$ cat src/rtl/ndma_read_mgr_if.sv
// OBI_BUS -- read-capable OBI A/R channel bundle.
//   A channel : req, gnt, addr, we, be, wdata, aid, a_optional
//   R channel : rvalid, rdata, err
// Modports:
//   Manager     -- issues A-channel requests, samples gnt and R-channel.
//   Subordinate -- answers requests with gnt and R-channel responses.
interface OBI_BUS;
  logic        req;
  logic        gnt;
  logic [31:0] addr;
  logic        we;
  logic [3:0]  be;
  logic [31:0] wdata;
  logic        aid;
  logic        a_optional;
  logic        rvalid;
  logic [31:0] rdata;
  logic        err;

  modport Manager (
    output req, addr, we, be, wdata, aid, a_optional,
    input  gnt, rvalid, rdata, err
  );

  modport Subordinate (
    input  req, addr, we, be, wdata, aid, a_optional,
    output gnt, rvalid, rdata, err
  );
endinterface

$ cat src/rtl/ndma_read_mgr.sv
// ndma_read_mgr -- single-outstanding OBI read manager.
// Accepts a consumer read request, issues one OBI read, holds the response
// until the consumer takes it. Back-to-back accept is possible in HOLD.
// Parameters:
//   ERR_RDATA : rdata_o returned with a locally generated error response.
// Ports:
//   clk_i, rst_ni      : clock, synchronous active-low reset
//   req_i, addr_i      : consumer request / byte address
//   acc_o              : request accepted this cycle
//   rvalid_o, rready_i : response handshake to consumer
//   rdata_o, err_o     : response data / error, valid with rvalid_o
//   busy_o             : transaction in flight or data held
//   read_mgr           : OBI_BUS.Manager read port
// Configuration macro:
//   NDMA_RD_MISALIGN_CHK_EN : reject addresses with addr_i[1:0]!=0 locally
//                             with an error response and no bus request.
module ndma_read_mgr #(
  parameter logic [31:0] ERR_RDATA = 32'h0000_0000
) (
  input  logic        clk_i,
  input  logic        rst_ni,
  input  logic        req_i,
  input  logic [31:0] addr_i,
  output logic        acc_o,
  output logic        rvalid_o,
  input  logic        rready_i,
  output logic [31:0] rdata_o,
  output logic        err_o,
  output logic        busy_o,
  OBI_BUS.Manager     read_mgr
);

  typedef enum logic [1:0] {IDLE, ADDR, RESP, HOLD} state_e;

  state_e      state_q, state_d;
  logic [31:0] addr_q,  addr_d;
  logic [31:0] rdata_q, rdata_d;
  logic        err_q,   err_d;
  logic        accept;

  always_ff @(posedge clk_i) begin
    if (!rst_ni) begin
      state_q <= IDLE;
      addr_q  <= '0;
      rdata_q <= '0;
      err_q   <= 1'b0;
    end else begin
      state_q <= state_d;
      addr_q  <= addr_d;
      rdata_q <= rdata_d;
      err_q   <= err_d;
    end
  end

  always_comb begin
    state_d = state_q;
    addr_d  = addr_q;
    rdata_d = rdata_q;
    err_d   = err_q;
    accept  = 1'b0;

    unique case (state_q)
      IDLE: accept = req_i;
      ADDR: if (read_mgr.gnt) state_d = RESP;
      RESP: begin
        if (read_mgr.rvalid) begin
          rdata_d = read_mgr.rdata;
          err_d   = read_mgr.err;
          state_d = HOLD;
        end
      end
      HOLD: begin
        if (rready_i) begin
          accept  = req_i;
          state_d = IDLE;
        end
      end
      default: state_d = IDLE;
    endcase

    // A new accept (from IDLE or a consumed HOLD) overrides the plain exit.
    if (accept) begin
      addr_d  = addr_i;
      state_d = ADDR;
`ifdef NDMA_RD_MISALIGN_CHK_EN
      if (addr_i[1:0] != 2'b00) begin
        rdata_d = ERR_RDATA;
        err_d   = 1'b1;
        state_d = HOLD;
      end
`endif
    end
  end

  // acc_o is the only output combinational in req_i; mask it while in reset.
  assign acc_o    = accept & rst_ni;
  assign busy_o   = (state_q != IDLE);
  assign rvalid_o = (state_q == HOLD);
  assign rdata_o  = (state_q == HOLD) ? rdata_q : '0;
  assign err_o    = (state_q == HOLD) ? err_q   : 1'b0;

  assign read_mgr.req        = (state_q == ADDR);
  assign read_mgr.addr       = addr_q;
  assign read_mgr.we         = 1'b0;
  assign read_mgr.be         = 4'hF;
  assign read_mgr.wdata      = '0;
  assign read_mgr.aid        = 1'b0;
  assign read_mgr.a_optional = 1'b0;

endmodule

$ cat src/flat_wrapper.sv
// flat-port wrapper written by rule: the top's interface ports become plain ports
module ndma_read_mgr_flat 
#(
  parameter logic [31:0] ERR_RDATA = 32'h0000_0000
)
  (clk_i, rst_ni, req_i, addr_i, acc_o, rvalid_o, rready_i, rdata_o, err_o, busy_o, read_mgr_req, read_mgr_addr, read_mgr_we, read_mgr_be, read_mgr_wdata, read_mgr_aid, read_mgr_a_optional, read_mgr_gnt, read_mgr_rvalid, read_mgr_rdata, read_mgr_err);
  OBI_BUS read_mgr_i ();
  input  logic clk_i;
  input  logic rst_ni;
  input  logic req_i;
  input  logic [31:0] addr_i;
  output logic acc_o;
  output logic rvalid_o;
  input  logic rready_i;
  output logic [31:0] rdata_o;
  output logic err_o;
  output logic busy_o;
  output wire logic [$bits(read_mgr_i.req)-1:0] read_mgr_req;
  output wire logic [$bits(read_mgr_i.addr)-1:0] read_mgr_addr;
  output wire logic [$bits(read_mgr_i.we)-1:0] read_mgr_we;
  output wire logic [$bits(read_mgr_i.be)-1:0] read_mgr_be;
  output wire logic [$bits(read_mgr_i.wdata)-1:0] read_mgr_wdata;
  output wire logic [$bits(read_mgr_i.aid)-1:0] read_mgr_aid;
  output wire logic [$bits(read_mgr_i.a_optional)-1:0] read_mgr_a_optional;
  input wire logic [$bits(read_mgr_i.gnt)-1:0] read_mgr_gnt;
  input wire logic [$bits(read_mgr_i.rvalid)-1:0] read_mgr_rvalid;
  input wire logic [$bits(read_mgr_i.rdata)-1:0] read_mgr_rdata;
  input wire logic [$bits(read_mgr_i.err)-1:0] read_mgr_err;
  assign read_mgr_req = read_mgr_i.req;
  assign read_mgr_addr = read_mgr_i.addr;
  assign read_mgr_we = read_mgr_i.we;
  assign read_mgr_be = read_mgr_i.be;
  assign read_mgr_wdata = read_mgr_i.wdata;
  assign read_mgr_aid = read_mgr_i.aid;
  assign read_mgr_a_optional = read_mgr_i.a_optional;
  assign read_mgr_i.gnt = read_mgr_gnt;
  assign read_mgr_i.rvalid = read_mgr_rvalid;
  assign read_mgr_i.rdata = read_mgr_rdata;
  assign read_mgr_i.err = read_mgr_err;
  ndma_read_mgr #(.ERR_RDATA(ERR_RDATA)) u_core (.clk_i(clk_i), .rst_ni(rst_ni), .req_i(req_i), .addr_i(addr_i), .acc_o(acc_o), .rvalid_o(rvalid_o), .rready_i(rready_i), .rdata_o(rdata_o), .err_o(err_o), .busy_o(busy_o), .read_mgr(read_mgr_i));
endmodule
$ cat config.mk
export PLATFORM = ihp-sg13g2
export DESIGN_NAME = ndma_read_mgr_flat
export DESIGN_NICKNAME = d
export VERILOG_FILES = /design/src/rtl/ndma_read_mgr_if.sv /design/src/rtl/ndma_read_mgr.sv /design/src/flat_wrapper.sv
export SDC_FILE = /design/constraint.sdc
export NUM_CORES = 1
export LEC_CHECK = 0
export ABC_CLOCK_PERIOD_IN_PS = 3000
export BUFFER_PORTS_ARGS = -buffer_cell sg13g2_buf_2
export CAP_MARGIN = 20
export CORE_UTILIZATION = 50
export CTS_BUF_LIST = sg13g2_buf_8
export CTS_CLUSTER_SIZE = 5
export DETAILED_ROUTE_END_ITERATION = 8
export PLACE_DENSITY = 0.9
export SYNTH_ARGS = -nofsm -noshare
export SYNTH_HDL_FRONTEND = slang
export SYNTH_SLANG_ARGS = --single-unit
$ cat constraint.sdc
create_clock -name clk_i -period 3 [get_ports clk_i]
set_clock_uncertainty 0.15 [all_clocks]
set_input_delay 0.3 -clock clk_i [delete_from_list [all_inputs] [get_ports clk_i]]
set_output_delay 0.3 -clock clk_i [all_outputs]
set_load 0.01 [all_outputs]
$ cat ihp-sg13g2_excerpts/config.mk
# Excerpt of ihp-sg13g2/config.mk
# A value set with ?= is a default, which the design's own settings replace.
export DONT_USE_CELLS += \
sg13g2_lgcp_1 \
sg13g2_sighold \
sg13g2_slgcp_1 \
sg13g2_dfrbp_2
export IO_PLACER_V ?= Metal2
export IO_PLACER_H ?= Metal3
export CORE_MARGIN ?= 17.5
export PLACE_DENSITY ?= 0.65
export MIN_ROUTING_LAYER    ?= Metal2
export MAX_ROUTING_LAYER    ?= Metal5
$ cat ihp-sg13g2_excerpts/tech.lef
# Excerpt of ihp-sg13g2/lef/sg13g2_tech.lef
LAYER Metal1
  TYPE ROUTING ;
  DIRECTION HORIZONTAL ;
  PITCH 0.42 ;
  WIDTH 0.16 ;
END Metal1
LAYER Metal2
  TYPE ROUTING ;
  DIRECTION VERTICAL ;
  PITCH 0.48 ;
  WIDTH 0.20 ;
END Metal2
LAYER Metal3
  TYPE ROUTING ;
  DIRECTION HORIZONTAL ;
  PITCH 0.42 ;
  WIDTH 0.20 ;
END Metal3
LAYER Metal4
  TYPE ROUTING ;
  DIRECTION VERTICAL ;
  PITCH 0.48 ;
  WIDTH 0.20 ;
END Metal4
LAYER Metal5
  TYPE ROUTING ;
  DIRECTION HORIZONTAL ;
  PITCH 0.42 ;
  WIDTH 0.20 ;
END Metal5
# Excerpt of ihp-sg13g2/lef/sg13g2_stdcell.lef
SITE CoreSite
  CLASS CORE ;
  SIZE 0.48 BY 3.78 ;
END CoreSite
$ cat ihp-sg13g2_excerpts/setRC.tcl
# Excerpt of ihp-sg13g2/setRC.tcl
# kohm/um and pF/um, for estimates until the routed wires are extracted.
set_layer_rc -layer Metal2 -resistance 2.53519E-03 -capacitance 1.69121E-04
set_layer_rc -layer Metal3 -resistance 1.54329E-03 -capacitance 1.82832E-04
set_layer_rc -layer Metal4 -resistance 6.31424E-04 -capacitance 1.66454E-04
set_layer_rc -layer Metal5 -resistance 6.84051E-04 -capacitance 8.57431E-05
set_wire_rc -signal -resistance 2.07259E-03 -capacitance 1.73072E-04
set_wire_rc -clock -resistance 2.48603E-03 -capacitance 1.44812E-04
$ cat ihp-sg13g2_excerpts/cells.lib
/* Excerpt of the cell library that the flow read, with its values unchanged. It holds, for a
   selection of cell families, the type with the most total area after synthesis (run 1). Some cells
   of the worst setup path after layout (run 1) are included. Delay tables are given for some arcs
   of that path, cut to the rows and columns near its slews and loads. Everything else is left out.
   */
/* ihp-sg13g2/lib/sg13g2_stdcell_typ_1p20V_25C.lib */
library (sg13g2_stdcell_typ_1p20V_25C) {
  delay_model : table_lookup;
  capacitive_load_unit (1,pf);
  leakage_power_unit : "1pW";
  time_unit : "1ns";
  voltage_unit : "1V";
  input_threshold_pct_fall : 50;
  input_threshold_pct_rise : 50;
  nom_temperature : 25;
  nom_voltage : 1.2;
  output_threshold_pct_fall : 50;
  output_threshold_pct_rise : 50;
  slew_lower_threshold_pct_fall : 20;
  slew_lower_threshold_pct_rise : 20;
  slew_upper_threshold_pct_fall : 80;
  slew_upper_threshold_pct_rise : 80;
  operating_conditions (sg13g2_stdcell_typ_1p20V_25C) {
    process : 1;
    temperature : 25;
    voltage : 1.2;
  }
  lu_table_template (TIMING_DELAY_7x7ds1) {
    variable_1 : input_net_transition;
    variable_2 : total_output_net_capacitance;
  }
  cell (sg13g2_and2_1) {
    area : 9.072;
    cell_leakage_power : 137.61;
    pin (X) {
      direction : "output";
      function : "(A*B)";
      timing () {
        related_pin : "B";
        timing_sense : positive_unate;
        timing_type : combinational;
        cell_rise (TIMING_DELAY_7x7ds1) {
          index_1 ("0.0966, 0.174, 0.3294");
          index_2 ("0.001, 0.0234, 0.039, 0.0648, 0.108");
          values ( \
            "0.101782, 0.171414, 0.21506, 0.286705, 0.406499", \
            "0.12286, 0.19369, 0.237393, 0.309169, 0.428788", \
            "0.153264, 0.226618, 0.270243, 0.341977, 0.461873" \
          );
        }
      }
    }
    pin (A) {
      direction : "input";
      capacitance : 0.00254256;
    }
    pin (B) {
      direction : "input";
      capacitance : 0.00253612;
    }
  }
  cell (sg13g2_buf_1) {
    area : 7.2576;
    pin (X) {
      direction : "output";
      function : "A";
      timing () {
        related_pin : "A";
        timing_sense : positive_unate;
        timing_type : combinational;
        cell_rise (TIMING_DELAY_7x7ds1) {
          index_1 ("0.0966, 0.174, 0.3294");
          index_2 ("0.0234, 0.039");
          values ( \
            "0.149228, 0.192875", \
            "0.170779, 0.214343", \
            "0.202704, 0.246186" \
          );
        }
      }
    }
    pin (A) {
      direction : "input";
      capacitance : 0.00226339;
    }
  }
  cell (sg13g2_buf_2) {
    area : 9.072;
    pin (X) {
      direction : "output";
      function : "A";
      timing () {
        related_pin : "A";
        timing_sense : positive_unate;
        timing_type : combinational;
        cell_rise (TIMING_DELAY_7x7ds1) {
          index_1 ("0.0186, 0.0966");
          index_2 ("0.001, 0.0468");
          values ( \
            "0.0560683, 0.126202", \
            "0.0935084, 0.164723" \
          );
        }
      }
    }
    pin (A) {
      direction : "input";
      capacitance : 0.00261926;
    }
  }
  cell (sg13g2_dfrbpq_1) {
    area : 48.9888;
    cell_leakage_power : 510.516;
    pin (Q) {
      direction : "output";
      function : "IQ";
      timing () {
        related_pin : "CLK";
        timing_sense : non_unate;
        timing_type : rising_edge;
        cell_rise (TIMING_DELAY_7x7ds1) {
          index_1 ("0.0186, 0.0966, 0.174");
          index_2 ("0.0234, 0.039");
          values ( \
            "0.221556, 0.264872", \
            "0.259702, 0.303134", \
            "0.28525, 0.328671" \
          );
        }
      }
    }
    pin (CLK) {
      direction : "input";
      capacitance : 0.00276968;
    }
    pin (D) {
      direction : "input";
      capacitance : 0.00141962;
    }
    pin (RESET_B) {
      direction : "input";
      capacitance : 0.00508666;
    }
    ff (IQ,IQN) {
      clear : "RESET_B'";
      clocked_on : "CLK";
      next_state : "D";
    }
  }
  cell (sg13g2_mux2_1) {
    area : 18.144;
    cell_leakage_power : 246.339;
    pin (X) {
      direction : "output";
      function : "(!S*A0)+(S*A1)";
    }
    pin (A0) {
      direction : "input";
      capacitance : 0.00278055;
    }
    pin (A1) {
      direction : "input";
      capacitance : 0.00288461;
    }
    pin (S) {
      direction : "input";
      capacitance : 0.00505031;
    }
  }
}
Yosys cells after proc, flatten, opt, wreduce, memory -nomap -nowiden
Cells that the tools add are included.
W data, S select, Z words.
{ "op_classes": {"n_addsub": 0, "n_mul": 0, "div_mod_pow": 0, "n_lt_le_gt_ge": 0, "eq_ne": 9, "shift": 0, "mux": 9, "bitwise_logic": 2, "n_reduce_logical": 8} }
{ "op_table": {"columns": ["operator", "count"], "rows": [
  ["$mux W32", 1],
  ["$reduce_and A4 Y1", 2],
  ["$mux W2", 3],
  ["$ne A3 B1 Y1 const B", 2],
  ["$pmux W2 S3", 1],
  ["$eq A2 B2 Y1 const B", 2],
  ["$ne A2 B1 Y1 const B", 2],
  ["$reduce_bool A4 Y1", 1],
  ["$mux W1", 3],
  ["$ne A3 B2 Y1 const B", 1],
  ["$reduce_bool A3 Y1", 1],
  ["$eq A2 B1 Y1 const B", 1],
  ["$logic_not A2 Y1", 1],
  ["$ne A2 B2 Y1 const B", 1],
  ["$pmux W1 S2", 1],
  ["$reduce_and A2 Y1", 1],
  ["$reduce_bool A2 Y1", 1],
  ["$reduce_or A2 Y1", 1],
  ["$and A1 B1 Y1", 1],
  ["$not A1 Y1", 1]
]} }
{ "totals": {"ff_bits": 67, "latch_bits": 0, "ramBits": 0, "rom_bits": 0, "in_bits": 71, "out_inout_bits": 108, "word_cells": 33, "mem_count": 0} }

Longest topological paths before layout
Gate-level depths: netlist (run 1).
{ "logic_depth": {"word_depth": 4, "depth_mapped": 5, "mapped_depth_nobuf": 3} }

Worst setup path before layout (run 1)
No wires, ideal clock.
{ "synth_timing": {"path_kind": "input port to output port", "startpoint": "input rready_i", "endpoint": "output acc_o", "arrival_ns": 0.852, "required_ns": 2.550, "slack_ns": 1.698, "cell_stages": 4, "n_path_buf": 1, "path_cell_list": "nand3_1 -> a21oi_2 -> buf_8 -> and2_1"} }
{ "synth_between": {"elab_chain_cells": 3} }
{ "synth_lines": {"columns": ["element", "line", "source"], "rows": [
  ["start, declared", "flat_wrapper.sv:14", "input logic rready_i;"],
  ["$mux W1", "ndma_read_mgr.sv:73", "if (rready_i) begin"],
  ["$pmux W1 S2", "ndma_read_mgr.sv:62", "unique case (state_q)"],
  ["$and A1 B1 Y1", "ndma_read_mgr.sv:96", "assign acc_o = accept & rst_ni;"],
  ["end, declared", "flat_wrapper.sv:12", "output logic acc_o;"]
]} }
No other way between the ends.

Final worst setup path (run 1)
{ "layout_timing": {"startpoint": "register u_core.state_q[0]", "endpoint": "output rdata_o[16]"} }
{ "layout_between": {"elab_chain_cells": 2} }
{ "layout_lines": {"columns": ["element", "line", "source"], "rows": [
  ["start, declared", "ndma_read_mgr.sv:35", "state_e state_q, state_d;"],
  ["start signal, assigned", "ndma_read_mgr.sv:48", "state_q <= state_d;"],
  ["$eq A2 B2 Y1", "ndma_read_mgr.sv:99", "assign rdata_o = (state_q == HOLD) ? rdata_q : '0;"],
  ["$mux W32", "ndma_read_mgr.sv:99", null],
  ["end, declared", "flat_wrapper.sv:15", "output logic [31:0] rdata_o;"]
]} }
No other way between the ends.

The excerpt's cells in the synthesized netlist (run 1)
{ "synth_cells_by_type": {"columns": ["lib_cell", "count", "total_area_um2"], "rows": [
  ["dfrbpq_1", 67, 3282.2],
  ["and2_1", 133, 1206.6],
  ["mux2_1", 62, 1124.9],
  ["buf_1", 53, 384.7],
  ["buf_2", 2, 18.1],
  ["other types (15)", 22, 328.4],
  ["total", 339, 6345.0]
]} }

Worst setup path after layout (run 1), arc by arc
Loads are pin plus wire capacitance. Wire resistance can move a delay away from a plain table lookup.
{ "layout_launch": {"path_kind": "flip-flop to output port", "launch_clock_arrival_ns": 0.2206} }
{ "layout_path_arcs": {"columns": ["lib_cell", "arc", "edges", "wire_delay_in_ns", "in_slew_ns", "fanout", "load_pF", "cell_delay_ns"], "rows": [
  ["dfrbpq_1", "CLK->Q", "rise->rise", 0.0000, 0.0282, 7, 0.0324, 0.2511],
  ["and2_1", "B->X", "rise->rise", 0.0002, 0.1368, 8, 0.0435, 0.2389],
  ["buf_1", "A->X", "rise->rise", 0.0003, 0.1831, 7, 0.0278, 0.1846],
  ["buf_1", "A->X", "rise->rise", 0.0006, 0.1198, 7, 0.0265, 0.1640],
  ["buf_1", "A->X", "rise->rise", 0.0002, 0.1143, 7, 0.0249, 0.1582],
  ["and2_1", "B->X", "rise->rise", 0.0002, 0.1079, 1, 0.0050, 0.1173],
  ["buf_2", "A->X", "rise->rise", 0.0000, 0.0349, 1, 0.0141, 0.0839]
]} }
{ "layout_path_end": {"arrival_ns": 1.4203, "required_ns": 2.5500, "slack_ns": 1.1297} }

==> results of run 1 <==
## synth_stat cells
library cell | n | area share (%)
or2_2 | 1 | 0.17
nand3b_1 | 1 | 0.20
mux4_1 | 1 | 0.60
a21o_1 | 1 | 0.20
tiehi | 1 | 0.11
dfrbpq_1 | 67 | 52
a21oi_2 | 1 | 0.23
inv_1 | 2 | 0.17
and3_1 | 1 | 0.20
and2_1 | 133 | 19
buf_1 | 53 | 6.1
nor2b_1 | 1 | 0.14
buf_2 | 2 | 0.29
tielo | 1 | 0.11
mux2_2 | 3 | 0.94
mux2_1 | 62 | 18
nand2b_1 | 1 | 0.14
buf_8 | 3 | 1.1
nand3_1 | 1 | 0.14
buf_4 | 3 | 0.69
## sequential cells by signal, summed over array words and instances (netlist names)
register	flops
u_core.read_mgr.addr	32
u_core.err_q	1
u_core.state_q	2
u_core.rdata_q	32
## per-stage QoR
step	std cells	utilization [%]	instance area, µm²	setup slack, ns	hold WS, ns
final	581	69.30	8533	1.130	0.1818
after global routing	581	69.30	8533	0.9955	0.1650
after CTS	581	69.30	8533	1.110	0.1728
after detailed placement	551	65.47	8061	1.318	0.2238
after global placement	551	65.47	8061	1.397	0.2208
after floorplan	443	-	7100	1.698	0.2159
## layer usage
layer   up-vias  global-route usage [%]  wire, µm
Metal4        0                  0.2326       288
Metal1     1476                       -         -
Metal3       46                   11.55      5129
Metal2     1200                   24.74      8556
Metal5        -                       0         0
## where the power goes
group	internal, mW	switching [mW]	total [mW]
Combinational	0.108	0.0932	0.201
Sequential	1.26	0.0160	1.28
Clock	0.425	0.261	0.686
## cells by family (layout without fill, tap and decap cells)
family | after synthesis | after routing
buffers and inverters | 63 | 201
muxes | 66 | 66
other | 2 | 106
and+or+nand+nor | 139 | 139
AOI/OAI and AO/OA | 2 | 2
DFF | 67 | 67
## worst register-to-register path, stage delays in order (launching register included)
cell	delay [ns]
dfrbpq_1	0.25
nand3_1	0.17
a21oi_2	0.21
buf_1	0.23
buf_1	0.25
mux2_1	0.21
## final cells by class
type | count | share of cell area (%)
Sequential cell | 67 | 38.46
Timing Repair Buffer | 169 | 17.33
Clock buffer | 17 | 4.699
Inverter | 2 | 0.1276
Multi-Input combinational cell | 207 | 29.53
Clock inverter | 13 | 0.8293
Tie cell | 106 | 9.016
## final timing paths
check	startpoint	depth (start not counted)	end
worst max-delay path	u_core.state_q[0]$_SDFFE_PN0P_	6	rdata_o[16]
worst min-delay path	addr_i[15]	3	u_core.read_mgr.addr[15]$_SDFFE_PN0P_
worst max register to register	u_core.state_q[0]$_SDFFE_PN0P_	5	u_core.read_mgr.addr[30]$_SDFFE_PN0P_
worst min register to register	u_core.read_mgr.addr[17]$_SDFFE_PN0P_	2	u_core.read_mgr.addr[17]$_SDFFE_PN0P_
==> impl_metrics.csv, run 1 <==
group,metric,value,unit
status,status,"finished with violations",
status,violations,"fanout limit",
clock_network,ctsHoldBuffers,0,
route,viasPerCell,4.685,
synth,syn_area_per_cell,18.72,µm²
timing,worst_slew_pin_slew,0.3357,ns
route,wl_per_cell,24.05,µm
die,die_area,21800,µm²
route,finalWirelength,13.97,mm
worst_setup_path,critPathBufInv,4,
grt,grt_max_degree,17,
route,drtPass1Iterations,5,
grt,grt_pass1_vias,2934,
die,num_rows,29,
timing,finalCritPeriodShare,62.34,%
layout,antenna_cells,0,
worst_setup_path,critPathMostFrequentCell,"buf_1",
synth,synth.mux.area_fraction,19.27,%
die,die_w,147.7,µm
synth,ys_seq_area_share,51.73,%
clock_network,tritoncts,"done",
layout,drive_above_1_share,27.71,%
synth,yosys_register_bits,67,
clock_network,cts_buffers,17,
grt,grt_pass1_wl,20.74,mm
synth,synth_xor_area_share,0,%
route,drc,0,
timing,slew_headroom,86.61,%
timing,finalHoldViolations,0,
placed_design,dpl.hpwl,11.62,mm
layout,multi_input_area,2520,µm²
worst_setup_path,critPathMaxFanout,8,
worst_setup_path,end_kind,"output pin",
worst_setup_path,worst-r2r-setup-slack,1.40,ns
timing,fin_crit,1.870,ns
placed_design,place.port_buffers,139,
run,max-cap-violations,0,
clock_network,cts_max_path_buffers,2,
worst_setup_path,path_class,"reg2out",
power_and_ir_drop,p_leak,290.0,nW
grt,grt_usage,8.722,%
die,core_area,12310,µm²
layout,nets,641,
synth,syn-cell-area,6345,µm²
clock_network,cts_root_buf,"buf_8",
power_and_ir_drop,powerDensity,254.0,nW/µm²
worst_setup_path,crit_family,"buffers and inverters",
clock_network,cts_num_sinks,67,
worst_setup_path,worstSetupStartpointType,"flop",
timing,setup_tns,0,ns
worst_setup_path,crit_required,2.55,ns
timing,grt_setup_unrepaired,"false",
timing,fmax,0.5347,GHz
placed_design,place_congestion,0.5576,
clock_network,insertion_delay,0.22,ns
layout,ff_latch_area,3282,µm²
clock_network,post-cts-setup-buffers,0,
timing,drv_fanout,1,
die,num_io_pins,179,
synth,synth_compound_area_share,0.4289,%
power_and_ir_drop,irDropWorstVdd,2.321,mV
synth,yosys.area_share.simple,20.02,%
grt,grt-ovfl-total,0,
synth,ys_types,20,
clock_network,h-tree-depth,4,
timing,setup_violations,0,
layout,area_growth,34.49,%
route,final_antenna_net_count,0,
worst_hold_path,hold_class,"in2reg",
power_and_ir_drop,finalPower,2.168,mW
worst_setup_path,cp.arrival,1.42,ns
grt,antenna_found_initial,0,
worst_setup_path,slowest_stage,"dfrbpq_1",
route,via_count,2722,
clock_network,postCtsResizedCells,0,
layout,fillCellCount,603,
synth,syn_inst,339,
synth,synth_comb_area_leader,"simple AND/OR/NAND/NOR gates",
worst_setup_path,max_stage_delay,0.25,ns
layout,final_common_cell,"buf_2",
clock_network,clkTransAtPathRegs,0.03,ns
die,start_util,51.53,%
die,tapCellCount,0,
worst_setup_path,path_cells,"and2_1, buf_1, buf_1, buf_1, and2_1, buf_2",
layout,final_cell_mix,"buf_2, and2_1, tiehi",
route,first_iter_violations,126,
timing,drv_slew,0,
synth,yosysWarnings,1,
die,die_h,147.7,µm
Power figures use the tool's default switching activity.
==> run 2: changes to the inputs <==
- ABC_CLOCK_PERIOD_IN_PS: 3000 -> 1900
- CORE_UTILIZATION: 50 -> 49
- PLACE_DENSITY: 0.9 -> 0.89
- clock period: 3 -> 1.9 ns (I/O delays scaled with it)
==> run 2 against run 1 <==
  * Setup slack lost 0.80 ns
  * Final cell count stayed put
  * The flow still finishes with violations (fanout limit)
  * Sequential power increased by 58%
  * Total power rose by 58%
  * Core utilization fell by 0.35 points
  * Non-clock buffer count did not move
  * Combinational power is 60% higher
  * Sequential share of layout area decreased by 0.13 points
  * Final area rose by 0.34%
  * Global-route usage about the same
  * Critical path type unchanged
  * Critical path depth fell by 1
==> impl_metrics.csv, run 2 (same netlist as run 1, synthesis figures left out) <==
group,metric,value,unit
status,status,"finished with violations",
status,violations,"fanout limit",
route,via_count,2728,
timing,fin_crit,1.571,ns
route,first_iter_violations,175,
clock_network,cts_root_buf,"buf_8",
worst_setup_path,critPathMaxFanout,8,
route,wl_metal4,401,µm
timing,drv_slew,0,
worst_setup_path,crit_required,1.56,ns
worst_hold_path,hold_path_depth,3,
timing,finalHoldViolations,0,
clock_network,postCtsResizedCells,0,
placed_design,preCtsSetupSlack,0.5210,ns
clock_network,insertion_delay,0.22,ns
die,core_area,12420,µm²
clock_network,cts_buffers,17,
timing,drv_fanout,1,
run,max-cap-violations,0,
timing,grt_setup_unrepaired,"false",
timing,fin_ws,0.3286,ns
layout,fillCellCount,599,
worst_setup_path,path_class,"reg2out",
worst_hold_path,hold_class,"in2reg",
worst_setup_path,worst-r2r-setup-slack,0.51,ns
placed_design,postPlaceCellArea,8090,µm²
die,die_w,148.8,µm
layout,fin_area,8562,µm²
die,die_h,148.8,µm
placed_design,place_congestion,0.5969,
timing,finalCritPeriodShare,82.71,%
route,drc,0,
grt,grt_usage,8.715,%
placed_design,place.port_buffers,139,
route,viasPerCell,4.695,
layout,final_cell_mix,"buf_2, and2_1, tiehi",
clock_network,ctsHoldBuffers,0,
grt,grt-ovfl-total,0,
timing,setup_tns,0,ns
grt,antenna_found_initial,0,
timing,fmax,0.6364,GHz
layout,area_growth,34.94,%
clock_network,tritoncts,"done",
die,die_area,22140,µm²
placed_design,dpl.hpwl,11.68,mm
layout,nets,641,
layout,drive_above_1_share,29.43,%
clock_network,clkTransAtPathRegs,0.03,ns
layout,final_common_cell,"buf_2",
power_and_ir_drop,irDropWorstVdd,5.926,mV
die,tapCellCount,0,
layout,antenna_cells,0,
worst_setup_path,worstSetupStartpointType,"flop",
route,wl_metal3,4.983,mm
route,drtPass1Iterations,4,
clock_network,h-tree-depth,4,
clock_network,cts_max_path_buffers,2,
timing,slew_headroom,88.89,%
route,wl_per_cell,24.04,µm
die,start_util,51.10,%
layout,utilization,68.95,%
worst_setup_path,end_kind,"output pin",
grt,grt_pass1_vias,2946,
placed_design,placedCellCount,551,
timing,setup_violations,0,
die,num_io_pins,179,
power_and_ir_drop,p_leak,296.5,nW
grt,grt_pass1_wl,21.03,mm
grt,grt_max_degree,17,
route,final_antenna_net_count,0,
timing,worst_slew_pin_slew,0.2785,ns
worst_setup_path,cp.arrival,1.23,ns
layout,finalNonFillerCells,581,
clock_network,post-cts-setup-buffers,0,
route,finalWirelength,13.97,mm
power_and_ir_drop,powerDensity,400.0,nW/µm²
clock_network,cts_num_sinks,67,
route,metal2_length,8.585,mm
worst_setup_path,worstRegToRegCells,5,
die,num_rows,29,
run 2: power breakdown:
| part | internal (mW) | switching (mW) | total [mW] |
|---|---|---|---|
| Sequential | 2.00 | 0.0245 | 2.02 |
| Clock | 0.670 | 0.411 | 1.08 |
| Combinational | 0.174 | 0.147 | 0.322 |
| Total | 2.84 | 0.583 | 3.42 |
run 2: final cells by class:
type | count | area (µm²) | share of cell area, %
clock buffer | 17 | 401.0 | 4.683
clock inverter | 13 | 70.76 | 0.8264
inverter | 2 | 10.89 | 0.1271
multi-input combinational | 207 | 2520 | 29.43
sequential | 67 | 3282 | 38.33
tie | 106 | 769.3 | 8.985
timing repair buffer | 169 | 1508 | 17.61
run 2: path summary, 6_finish.rpt:
check	startpoint	to
worst max register to register	u_core.state_q[1]$_SDFFE_PP0P_	u_core.rdata_q[31]$_SDFFE_PN0P_
worst min register to register	u_core.read_mgr.addr[25]$_SDFFE_PN0P_	u_core.read_mgr.addr[25]$_SDFFE_PN0P_
worst max-delay path	u_core.state_q[0]$_SDFFE_PN0P_	acc_o
worst min-delay path	addr_i[6]	u_core.read_mgr.addr[6]$_SDFFE_PN0P_
run 2: critical path, cell delays in order, from the launching register on:
cell      delay, ns
dfrbpq_1       0.25
nand3_1        0.15
a21oi_2        0.22
buf_4          0.19
and2_1         0.10
buf_2          0.08
run 2: through the flow:
step                      total power, mW  hold WS [ns]
final                               3.425       0.06734
after global routing                3.545       0.04560
after CTS                           3.437       0.06071
after detailed placement            2.353        0.2225
after global placement              2.341        0.2205
after floorplan                     2.249        0.2136
run 2: routing by layer:
layer	up-vias	global-route usage (%)	part of all wire, %
Metal5	-	0	0
Metal4	0	0.2710	2.9
Metal3	53	10.95	36
Metal2	1207	25.41	61
Metal1	1468	-	-
==> run 3: changes to the inputs <==
- ABC_CLOCK_PERIOD_IN_PS: 1900 -> 1590
- clock period: 1.9 -> 1.59 ns (I/O delays scaled with it)
==> run 3 against run 2 <==
  * The run still ends with fanout limit unresolved
  * Final area grew 0.97%
  * Wire length decreased by 1.9%
  * Via count fell by 1.0%
  * Setup slack lost 0.18 ns
  * Critical path depth did not move
  * Hold slack got worse by 0.022 ns
  * Register-to-register slack worse by 0.27 ns
  * Sequential power rose by 19%
  * Global-route usage down 0.30 points
  * Final cell count increased by 1.7%
  * Largest cell class unchanged
==> impl_metrics.csv, run 3 (same netlist as run 1, synthesis figures left out) <==
group,metric,value,unit
power_and_ir_drop,irDropWorstVdd,5.607,mV
power_and_ir_drop,p_leak,292.0,nW
placed_design,preCtsSetupSlack,0.2308,ns
worst_setup_path,crit_required,1.28,ns
die,die_area,22140,µm²
worst_setup_path,critical_path.startpoint,"u_core.state_q[0]$_SDFFE_PN0P_",
timing,fin_ws,0.1534,ns
clock_network,cts_buffers,17,
die,start_util,51.10,%
worst_hold_path,hold_path_depth,3,
worst_setup_path,reg2reg_from,"u_core.state_q[0]$_SDFFE_PN0P_",
die,die_h,148.8,µm
grt,grt_usage,8.410,%
layout,final_cell_mix,"buf_2, and2_1, tiehi",
grt,grt_max_degree,17,
clock_network,postCtsResizedCells,0,
timing,finalCritPeriodShare,90.35,%
die,die_w,148.8,µm
worst_setup_path,worstSetupStartpointType,"flop",
timing,slew_headroom,88.08,%
worst_setup_path,end_kind,"output pin",
worst_setup_path,path_class,"reg2out",
die,num_io_pins,179,
layout,utilization,69.62,%
layout,drive_above_1_share,28.60,%
layout,antenna_cells,0,
route,final_antenna_net_count,0,
clock_network,cts_root_buf,"buf_8",
clock_network,tritoncts,"done",
placed_design,dpl.hpwl,11.58,mm
timing,drv_slew,0,
die,num_rows,29,
grt,grt_pass1_vias,2883,
placed_design,place_congestion,0.5877,
status,status,"finished with violations",
timing,finalHoldViolations,0,
run,max-cap-violations,0,
clock_network,insertion_delay,0.22,ns
grt,grt_pass1_wl,20.38,mm
layout,nets,651,
worst_setup_path,worstRegToRegCells,5,
clock_network,cts_num_sinks,67,
route,drtPass1Iterations,4,
die,core_area,12420,µm²
grt,grt-ovfl-total,0,
timing,worst_slew_pin_slew,0.2990,ns
timing,drv_fanout,1,
route,first_iter_violations,142,
timing,setup_violations,0,
grt,antenna_found_initial,0,
timing,grt_setup_unrepaired,"false",
worst_hold_path,hp-start,"addr_i[22]",
route,via_count,2700,
placed_design,place.port_buffers,139,
power_and_ir_drop,powerDensity,472.5,nW/µm²
layout,final_common_cell,"buf_2",
route,drc,0,
status,violations,"fanout limit",
clock_network,h-tree-depth,4,
worst_setup_path,cp.arrival,1.13,ns
route,wl_per_cell,23.18,µm
layout,area_growth,36.26,%
timing,setup_tns,0,ns
timing,fin_crit,1.437,ns
worst_setup_path,critPathMaxFanout,8,
clock_network,clkTransAtPathRegs,0.03,ns
route,finalWirelength,13.70,mm
timing,fmax,0.6961,GHz
clock_network,cts_max_path_buffers,2,
worst_hold_path,hold_class,"in2reg",
route,viasPerCell,4.569,
die,tapCellCount,0,
-- run 3: final timing paths --
check	endpoint	slack [ns]
setup / recovery	acc_o	0.15
hold / removal	u_core.read_mgr.addr[22]$_SDFFE_PN0P_	0.05
setup reg to reg	u_core.read_mgr.addr[6]$_SDFFE_PN0P_	0.24
hold reg to reg	u_core.read_mgr.addr[19]$_SDFFE_PN0P_	0.23
-- run 3: cell type report --
| type | count | area, µm² |
|---|---|---|
| fillers | 602 | 3772 |
| flip-flops and latches | 67 | 3282 |
| multi-input cells | 207 | 2520 |
| repair buffers | 179 | 1591 |
| tie cells | 106 | 769.3 |
| clock buffers | 17 | 401.0 |
| clock inverters | 13 | 70.76 |
| inverters | 2 | 10.89 |
-- run 3: power by group --
| group | total [mW] | switching [mW] | internal [mW] |
|---|---|---|---|
| clock | 1.28 | 0.475 | 0.801 |
| sequential | 2.41 | 0.0283 | 2.39 |
| combinational | 0.394 | 0.178 | 0.216 |
| total | 4.08 | 0.681 | 3.40 |
-- run 3: layer usage --
metal / track usage, % / vias to the layer above / wire, µm
Metal5: 0 / - / 0
Metal3: 11.10 / 31 / 5006
Metal1: - / 1487 / -
Metal4: 0 / 0 / 185
Metal2: 24.10 / 1182 / 8506
-- run 3: critical path, cell delays in order (launching register included) --
cell	delay [ns]
dfrbpq_1	0.25
nand3_1	0.15
a21oi_2	0.14
buf_2	0.18
and2_1	0.11
buf_2	0.08
-- run 3: what timing repair did --
item                                    4_1_cts  5_1_grt
endpoints found under the setup margin        0        1
hold buffers                                  0        0
setup buffers                                 0        5
-- run 3: through the flow --
step / total power, mW / instances / hold WS [ns] / cell area [µm²]
2_1_floorplan: 2.687 / 443 / 0.1826 / 7100
3_3_place_gp: 2.803 / 556 / 0.2197 / 8138
3_5_place_dp: 2.817 / 556 / 0.2228 / 8138
4_1_cts: 4.101 / 586 / 0.03153 / 8609
5_1_grt: 4.227 / 591 / 0.02652 / 8646
6_report: 4.085 / 591 / 0.04525 / 8646
